<file path="src/rtl/serializer_pkg.sv">
// Shared types and defaults for the parallel-to-serial transmitter.
// The serial format sends the MSB first and marks each bit with a valid strobe.
package serializer_pkg;

  typedef enum logic {
    IDLE = 1'b0,
    SEND = 1'b1
  } state_t;

  localparam int unsigned DEF_DATA_BUS_WIDTH = 16;
  localparam int unsigned DEF_MIN_LEN        = 3;

  // A modifier of zero selects a full-width word.
  function automatic int unsigned eff_len(input int unsigned mod, input int unsigned width);
    return (mod == 0) ? width : mod;
  endfunction

endpackage

</file>
<file path="src/rtl/serializer.sv">
// Parallel-to-serial transmitter: latches one word and sends its top len bits MSB first,
// one bit per cycle with a valid strobe; busy mirrors the burst.
module serializer
  import serializer_pkg::*;
#(
  parameter int unsigned DATA_BUS_WIDTH = DEF_DATA_BUS_WIDTH,
  parameter int unsigned MOD_WIDTH      = $clog2(DATA_BUS_WIDTH),
  parameter int unsigned MIN_LEN        = DEF_MIN_LEN
) (
  input  logic                      clk_i,
  input  logic                      arstn_i,
  input  logic [DATA_BUS_WIDTH-1:0] data_i,
  input  logic [MOD_WIDTH-1:0]      data_mod_i,
  input  logic                      data_val_i,
  output logic                      ser_data_o,
  output logic                      ser_data_val_o,
  output logic                      busy_o
);

  localparam logic [MOD_WIDTH:0] CNT_ONE = (MOD_WIDTH + 1)'(1);

  state_t                    state;
  state_t                    state_next;
  logic [DATA_BUS_WIDTH-1:0] shift_q;
  logic [MOD_WIDTH:0]        cnt_q;
  int unsigned               len;
  logic                      accept;
  logic                      last_bit;

  assign len      = eff_len(32'(data_mod_i), DATA_BUS_WIDTH);
  assign accept   = data_val_i && (state == IDLE) && (len >= MIN_LEN);
  assign last_bit = (cnt_q == CNT_ONE);

  always_ff @(posedge clk_i or negedge arstn_i) begin
    if (!arstn_i) begin
      state <= IDLE;
    end else begin
      state <= state_next;
    end
  end

  always_comb begin
    state_next = state;
    unique case (state)
      IDLE:    if (accept) state_next = SEND;
      SEND:    if (last_bit) state_next = IDLE;
      default: state_next = IDLE;
    endcase
  end

  // cnt_q holds the bits still to go including the one currently on the wire.
  always_ff @(posedge clk_i or negedge arstn_i) begin
    if (!arstn_i) begin
      shift_q <= '0;
      cnt_q   <= '0;
    end else if (accept) begin
      shift_q <= data_i;
      cnt_q   <= (MOD_WIDTH + 1)'(len);
    end else if (state == SEND) begin
      shift_q <= {shift_q[DATA_BUS_WIDTH-2:0], 1'b0};
      cnt_q   <= cnt_q - CNT_ONE;
    end
  end

  // Outputs depend only on flops, so they behave as registered and clear with reset.
  always_comb begin
    busy_o         = 1'b0;
    ser_data_val_o = 1'b0;
    ser_data_o     = 1'b0;
    if (state == SEND) begin
      busy_o         = 1'b1;
      ser_data_val_o = 1'b1;
      ser_data_o     = shift_q[DATA_BUS_WIDTH-1];
    end
  end

endmodule

</file>
<file path="config.mk">
export PLATFORM = asap7
export DESIGN_NAME = serializer
export DESIGN_NICKNAME = d
export VERILOG_FILES = /design/src/rtl/serializer_pkg.sv /design/src/rtl/serializer.sv
export SDC_FILE = /design/constraint.sdc
export NUM_CORES = 1
export LEC_CHECK = 0
export BUFFER_PORTS_ARGS = -buffer_cell BUFx2_ASAP7_75t_R
export CAP_MARGIN = 20
export CORE_UTILIZATION = 49
export CORNER = TC
export CTS_CLUSTER_DIAMETER = 40
export DETAILED_ROUTE_END_ITERATION = 7
export HOLD_SLACK_MARGIN = 6.0
export PLACE_DENSITY = 0.72
export SYNTH_ARGS = -nofsm -noshare
export SYNTH_HDL_FRONTEND = slang
export SYNTH_SLANG_ARGS = --single-unit
export TNS_END_PERCENT = 50
</file>
<file path="constraint.sdc">
# times in ps, capacitances in fF
create_clock -name clk_i -period 220 [get_ports clk_i]
set_input_delay 44 -clock clk_i [delete_from_list [all_inputs] [get_ports clk_i]]
set_output_delay 44 -clock clk_i [all_outputs]
set_load 1 [all_outputs]
</file>
==> metrics, run 1 <==
status=finished, violations left; failing checks=negative setup slack; mean post-synth cell area=0.150 sq um; Fin Hold WS=10.3 ps; port bufs=25; cell taking the most area after synthesis=DFFASRHQNx1; TritonRoute pass-1 iters=4; # diodes=0; RR Startpoint=state$_DFF_PN0_; Netlist Area Pre-Place=roughly 17 sq um; fin crit share=1.10; DRC violation total after the first TritonRoute iteration=53; area grow syn2layout=27.8%; DRC violations left=0; Post-synth top flop=DFFASRHQNx1; crit-path max FO=4; vias in the first global route=1231; P_leak=approximately 14 nW; post-place setup slack=5.95 ps; num rows=21; die width=between 7 and 8 microns; routability cong.=approximately 0.47; FF+latch count, synth=22; Worst Hold Class=in -> reg; first-pass GRT wire length=~500 microns; Worst-Margin Slew=approximately 96 ps; final setup fails=22; Post-Route WL=around 320 microns; final worst path period need=241 ps; final worst slack=-21.4 ps; drt wl/cell=1.55 microns; power per cell area=around 27000 mW/mm^2; Crit path arrival time=197 ps; Startpoint Class=flop; H-tree levels=1; Clock Pin Slew Worst Setup and Hold Paths=38 ps; Total Power=0.589 mW; Non-Filler Instances=between 200 and 250; Slew HR=0.699; Ys Warns=1; total CTS buffers=3; M2 wire length=roughly 110 microns; core area=33.1 sq um; largest net degree at the start of global routing=23; clk_skew=4.24 ps; max-slew violations=0; worst skew pair latency=around 47 ps; Fin Setup TNS=-197 ps; placed cell count=199; Clock Tree Buf Depth=2; antenna viol nets, final=0; sequential-to-total area share from yosys stat=0.489; TritonCTS clock tree=built; max-cap viol count=0; die height=7.90 microns; Total GRT Usage=0.0644; fmax=4140 MHz; Routed M4 length=33 microns; Starting Density=0.516; die footprint=between 60 and 70 sq um; fraction of layout cells with a size suffix above 1=0.295; peak supply drop=14100 uV; Hold Crit Start=data_i[0]; CP startpoint=state$_DFF_PN0_; async set or reset register ratio after synthesis=1.00; WP data required=176 ps; Sinks on Clock Net=22; top cell type's share of synthesized area=0.489; M3 Wirelength=between 150 and 200 microns; via/cell ratio=6.24; routed vias=1297; Setup crit end kind=output pin; synth top area cells=DFFASRHQNx1, AO221x1, AND3x1; number of I/O pins=26; Gate Count Post-Synth=114; gr ovfl total=0; Fin. Hold Viols=0; hpwl dp=between 200 and 250 microns; Final #Nets=190; crit path kind=reg -> out; RSZ-0062 raised after global routing=true; fill cell count=186; Root Driver=BUFx2; Cell variety after synth=25
## cell usage in the layout (no fill, tap or decap), drive strengths merged, types with 2 or more instances in the layout
| cell type | count |
|---|---|
| DFFASRHQN | 22 |
| AND2 | 2 |
| AND3 | 18 |
| NOR2 | 3 |
| AO21 | 6 |
| AND4 | 2 |
| BUF | 41 |
| TIEHI | 22 |
| XNOR2 | 2 |
| OAI21 | 2 |
| AO221 | 16 |
| INV | 22 |
## logic make-up (layout without fill, tap and decap cells)
kind of cell,after synthesis,count (layout),synth area share
AOI/OAI and AO/OA,28,28,0.209
xor gates and xnor gates,3,3,0.0291
buffers and inverters,32,63,0.119
DFF,22,22,0.489
other,1,22,0.00256
and+or+nand+nor,28,28,0.152
## synthesized netlist by cell type, types with 2 or more instances
library cell / number
DFFASRHQNx1: 22
INVx1: 21
AND3x1: 18
AO221x1: 16
AO21x1: 6
BUFx2: 5
BUFx6f: 4
NOR2x1: 3
AND4x1: 2
OAI21x1: 2
## worst paths after layout
kind	slack, ps	endpoint	cells after the start
min reg2reg	60	cnt_q[4]$_DFFE_PN0P_	1
min	10	shift_q[0]$_DFFE_PN0P_	2
max in group asynchronous	176	shift_q[9]$_DFFE_PN0P_	2
min in group asynchronous	17	cnt_q[0]$_DFFE_PN0P_	2
max	-21	ser_data_val_o	4
max reg2reg	-16	cnt_q[4]$_DFFE_PN0P_	6
## final cells by class
cell class	count	area, sq um	area share
clock buffers	4	0.394	0.0181
multi-input cells	59	6.71	0.308
inverters	22	0.991	0.0455
tie cells	22	0.962	0.0441
repair buffers	37	3.18	0.146
flip-flops and latches	22	8.34	0.383
well taps	42	1.22	0.0562
## routing by layer
layer  GRT usage  part of all wire  vias up
M2         0.136              0.34      712
M3         0.140              0.51       87
M5        0.0214             0.040        0
M7             0                 0        -
M1             -                 -      480
M4        0.0165              0.10       18
M6             0                 0        0
## through the flow
stage / util / cell area [sq um]
6_report: 0.659 / 21.8
5_1_grt: 0.659 / 21.8
4_1_cts: 0.655 / 21.7
3_5_place_dp: 0.625 / 20.7
3_3_place_gp: 0.625 / 20.7
2_1_floorplan: - / 18.0
## repair_timing
item                                    in CTS  in global routing
cloned                                       0                  1
resized for setup                            9                  2
endpoints found under the setup margin       3                 23
hold buffers                                 1                  0
setup buffers                                3                  0
hold endpoints to repair                    22                  0
pin swaps                                    2                  2
## flip-flops by register name, indices dropped and copies added (netlist names)
register and flops:
cnt_q 5, shift_q 16, state 1
## critical path, stage by stage (launching register included)
cell and delay (ps):
DFFASRHQNx1 78, BUFx3 30, INVx3 10, BUFx6f 17, BUFx6f 14
## power breakdown
group / leakage (nW) / internal (mW) / switching (mW)
Clock: 0.443 / 0.0294 / 0.0358
Combinational: 9.64 / 0.161 / 0.133
Sequential: 3.73 / 0.196 / 0.0345
Total: 13.8 / 0.386 / 0.203
Note: power is estimated with default switching activity, not from simulation.
==> run 2: changes to the inputs <==
- SKIP_LAST_GASP: not set -> 1
==> run 2 against run 1 <==
Via count is 0.69% lower. The run still ends with negative setup slack unresolved. Hold slack better by 0.43 ps. Clock power is essentially flat. Largest cell class unchanged. Register-to-register slack barely moved. Sequential cell count unchanged. Sequential share of layout area is 0.13 points lower. Wire length grew 0.31%. Fmax about the same. Critical endpoint unchanged. Clock skew fell by 0.26 ps.
==> metrics, run 2 (synthesized netlist as in run 1, its figures left out) <==
status=finished, violations left; failing checks=negative setup slack; crit path kind=reg -> out; RR Startpoint=state$_DFF_PN0_; Root Driver=BUFx2; routed vias=1288; die height=a little under 8 microns; total CTS buffers=3; RSZ-0062 raised after global routing=true; final core utilization=0.661; FF-to-FF path depth=6; largest net degree at the start of global routing=23; final worst slack=-21.2 ps; M3 Wirelength=166 microns; routability cong.=0.467; fmax=4150 MHz; num rows=21; antenna viol nets, final=0; Clock Tree Buf Depth=2; Routed M4 length=35 microns; Area after DPL=20.7 sq um; via/cell ratio=6.13; Fin. Hold Viols=0; port bufs=25; Crit path arrival time=between 150 and 200 ps; Worst Hold Class=in -> reg; max-slew violations=0; Starting Density=0.516; Hold Crit Endpoint=shift_q[0]$_DFFE_PN0P_; core area=33.1 sq um; Clock Pin Slew Worst Setup and Hold Paths=approximately 38 ps; max-cap viol count=0; Worst-Margin Slew=95.8 ps; Total GRT Usage=0.0646; drt wl/cell=1.54 microns; final worst path period need=241 ps; most frequent cells in the layout=BUFx2, DFFASRHQNx1, TIEHIx1; largest register by flop count=shift_q; WP data required=176 ps; Final #Nets=between 150 and 200; clk_skew=between 3 and 4 ps; R2R Path End=shift_q[14]$_DFFE_PN0P_; # diodes=0; TritonRoute pass-1 iters=2; final setup fails=23; DRC violation total after the first TritonRoute iteration=56; Post-Route WL=approximately 320 microns; worst skew pair latency=48 ps; crit-path max FO=4; vias in the first global route=roughly 1200; Hold Crit Start=data_i[0]; max layer used=M5; Sinks on Clock Net=22; number of I/O pins=26; Fin Hold WS=10.7 ps; TritonCTS clock tree=built; die footprint=62.4 sq um; P_leak=13.9 nW; power per cell area=26800 mW/mm^2; Setup crit end kind=output pin; fin crit share=1.10; R2R setup slack=-17 ps; most common cell after layout, fill and taps aside=BUFx2; hpwl dp=231 microns; CP startpoint=state$_DFF_PN0_; DRC violations left=0; Slew HR=0.701; die width=7.90 microns; first-pass GRT wire length=about 500 microns; peak supply drop=14100 uV; post-place setup slack=roughly 6.0 ps; H-tree levels=1; max reg flops=16; WHS Path Cells=2; Startpoint Class=flop; gr ovfl total=0; largest registers=shift_q (16), cnt_q (5), state (1); finished layout cell area=21.9 sq um; fraction of layout cells with a size suffix above 1=0.298; area grow syn2layout=28.2%; M2 wire length=108 microns
run 2: cell count changes in the layout (fill, tap and decap cells not counted):
cell	before	now
BUFx2	27	30
BUFx3	8	7
NOR2x1	2	3
NOR2x2	1	0
run 2: what timing repair did:
action                     in CTS  in global routing
resized for setup               7                  1
hold buffers                    1                  0
pin swaps                       0                  2
hold endpoints to repair       22                  0
setup endpoints to repair       3                 24
cloned                          0                  2
setup buffers                   3                  1
run 2: worst max-delay path, cell delays in order (launching register included):
cell	delay (ps)
DFFASRHQNx1	78
BUFx3	29
INVx3	10
BUFx6f	17
BUFx6f	14
run 2: worst max path at each step:
stage / endpoint / slack (ps)
global route: ser_data_o / -28
CTS: ser_data_val_o / -20
global placement: cnt_q[4]$_DFFE_PN0P_ / 11
floorplan: cnt_q[4]$_DFFE_PN0P_ / 8
finish: ser_data_val_o / -21
detailed placement: cnt_q[4]$_DFFE_PN0P_ / 6
run 2: area by class of cell:
class	count	area, sq um
Timing Repair Buffer	39	3.31
Multi-Input combinational cell	59	6.65
Tie cell	22	0.962
Fill cell	188	11.2
Clock buffer	4	0.394
Sequential cell	22	8.34
Inverter	22	0.991
Tap cell	42	1.22
run 2: metal layers:
layer,GRT usage,up-vias
M1,-,484
M2,0.135,703
M3,0.142,83
M4,0.0165,18
M5,0.0214,0
M6,0,0
M7,0,-
run 2: power by group:
group	internal [mW]	total (mW)	switching, mW
sequential	0.196	0.229	0.0336
clock	0.0294	0.0652	0.0358
combinational	0.160	0.293	0.132
total	0.385	0.587	0.202
run 2: stage by stage:
step / instances / total power [mW] / TNS (ps)
after floorplan: 135 / 0.465 / 0
after global placement: 199 / 0.491 / 0
after detailed placement: 199 / 0.497 / 0
after CTS: 207 / 0.580 / -91.3
after global routing: 210 / 0.605 / -373
final: 210 / 0.587 / -234
==> run 3: changes to the inputs <==
- CORE_MARGIN: not set -> 2.5
==> run 3 against run 2 <==
The run still ends with negative setup slack unresolved. Utilization grew 1.3 points. Combinational power grew 9.6%. Sequential share of layout area shrank 0.75 points. Die area grew 90%. Critical path type unchanged.
==> metrics, run 3 (synthesized netlist as in run 1, its figures left out) <==
status=finished, violations left; failing checks=negative setup slack; Worst Hold Class=in -> reg; number of I/O pins=26; CP startpoint=state$_DFF_PN0_; Setup crit end kind=output pin; die width=10.9 microns; first-pass GRT wire length=600 microns; crit path kind=reg -> out; power per cell area=~27000 mW/mm^2; crit-path max cell delay=79 ps; DRC violations left=0; final worst slack=-22.1 ps; Fin. Hold Viols=0; peak supply drop=16900 uV; final worst path period need=242 ps; finished layout cell area=22.3 sq um; Total GRT Usage=0.0377; RR Startpoint=state$_DFF_PN0_; core area=about 33 sq um; Root Driver=BUFx2; num rows=21; TritonCTS clock tree=built; Startpoint Class=flop; largest net degree at the start of global routing=23; max-cap viol count=0; fraction of layout cells with a size suffix above 1=0.316; area grow syn2layout=30.8%; Sinks on Clock Net=22; Hold Crit Start=data_i[0]; H-tree levels=1; critical-path cell list=BUFx6f, INVx4, BUFx6f, BUFx6f; vias in the first global route=1252; Fin Hold WS=around 12 ps; clk_skew=4.36 ps; max-slew violations=0; fmax=4130 MHz; via/cell ratio=6.23; Crit path arrival time=between 150 and 200 ps; TritonRoute pass-1 iters=4; hpwl dp=279 microns; Final #Nets=just under 200; most frequent cells in the layout=BUFx2, DFFASRHQNx1, TIEHIx1; crit-path max FO=6; Starting Density=0.516; Slew HR=0.703; Clock Tree Buf Depth=2; drt wl/cell=1.78 microns; WP data required=about 180 ps; Worst path most repeated cell=BUFx6f; Worst-Margin Slew=94.9 ps; Area after DPL=20.8 sq um; fin crit share=1.10; DRC violation total after the first TritonRoute iteration=62; routed vias=between 1000 and 1500; max reg flops=16; RSZ-0062 raised after global routing=true; die footprint=roughly 120 sq um; gr ovfl total=0; Clock Pin Slew Worst Setup and Hold Paths=around 36 ps; P_leak=between 10 and 15 nW; total CTS buffers=3; worst skew pair latency=47 ps; # diodes=0; die height=roughly 11 microns; most common cell after layout, fill and taps aside=BUFx2; Post-Route WL=379 microns; CP max-delay cell=DFFASRHQNx1; antenna viol nets, final=0; largest registers=shift_q (16), cnt_q (5), state (1); port bufs=25; routability cong.=0.452; final setup fails=24; largest register by flop count=shift_q
run 3: changes by cell type in the layout (fill, tap and decap cells not counted):
cell / before / now
BUFx2: 30 / 29
AND3x4: 0 / 1
BUFx8: 1 / 0
BUFx3: 7 / 10
BUFx6f: 5 / 7
AND3x1: 18 / 17
INVx3: 1 / 0
INVx4: 0 / 1
run 3: final timing paths:
| path | to | slack, ps | cells after the start |
|---|---|---|---|
| setup / recovery | ser_data_val_o | -22 | 4 |
| hold / removal | shift_q[0]$_DFFE_PN0P_ | 12 | 2 |
| setup reg to reg | shift_q[12]$_DFFE_PN0P_ | -21 | 6 |
| hold reg to reg | cnt_q[4]$_DFFE_PN0P_ | 59 | 1 |
| max in group asynchronous | shift_q[11]$_DFFE_PN0P_ | 176 | 2 |
| min in group asynchronous | shift_q[6]$_DFFE_PN0P_ | 19 | 2 |
run 3: layer usage:
metal / share of wire / GRT usage / wire, microns
M2: 0.35 / 0.0783 / 133
M3: 0.47 / 0.0743 / 180
M4: 0.10 / 0.0140 / 39
M5: 0.066 / 0.0169 / 25
M6: 0 / 0 / 0
M7: 0 / 0 / 0
run 3: through the flow:
stage	setup TNS [ps]	setup WS, ps	power [mW]	utilization	instances
after global placement	0	8.90	0.498	0.629	200
after floorplan	0	8.26	0.465	-	135
after global routing	-380	-26.1	0.621	0.675	213
after CTS	-163	-19.9	0.582	0.660	209
after detailed placement	0	4.84	0.503	0.629	200
final	-278	-22.1	0.599	0.675	213
run 3: area by class of cell:
cell class	instances	area, sq um
Tap cell	42	1.22
Inverter	22	1.01
Sequential cell	22	8.34
Fill cell	176	10.8
Tie cell	22	0.962
Timing Repair Buffer	43	3.79
Multi-Input combinational cell	59	6.77
Clock buffer	3	0.219
run 3: what timing repair did:
item                       CTS  global route
resized for setup           11             2
pin swaps                    0             5
setup buffers                5             2
setup endpoints to repair    4            24
hold buffers                 1             0
gates cloned                 0             2
hold endpoints to repair    18             0
run 3: critical path: cells and delay by family (launching register included):
| kind | cells | cell delay [ps] |
|---|---|---|
| buf+inv | 4 | 69 |
| flops | 1 | 79 |
run 3: where the power goes:
group	internal [mW]	total, mW	switching (mW)
clock	0.0143	0.0478	0.0335
sequential	0.196	0.231	0.0350
combinational	0.182	0.321	0.139
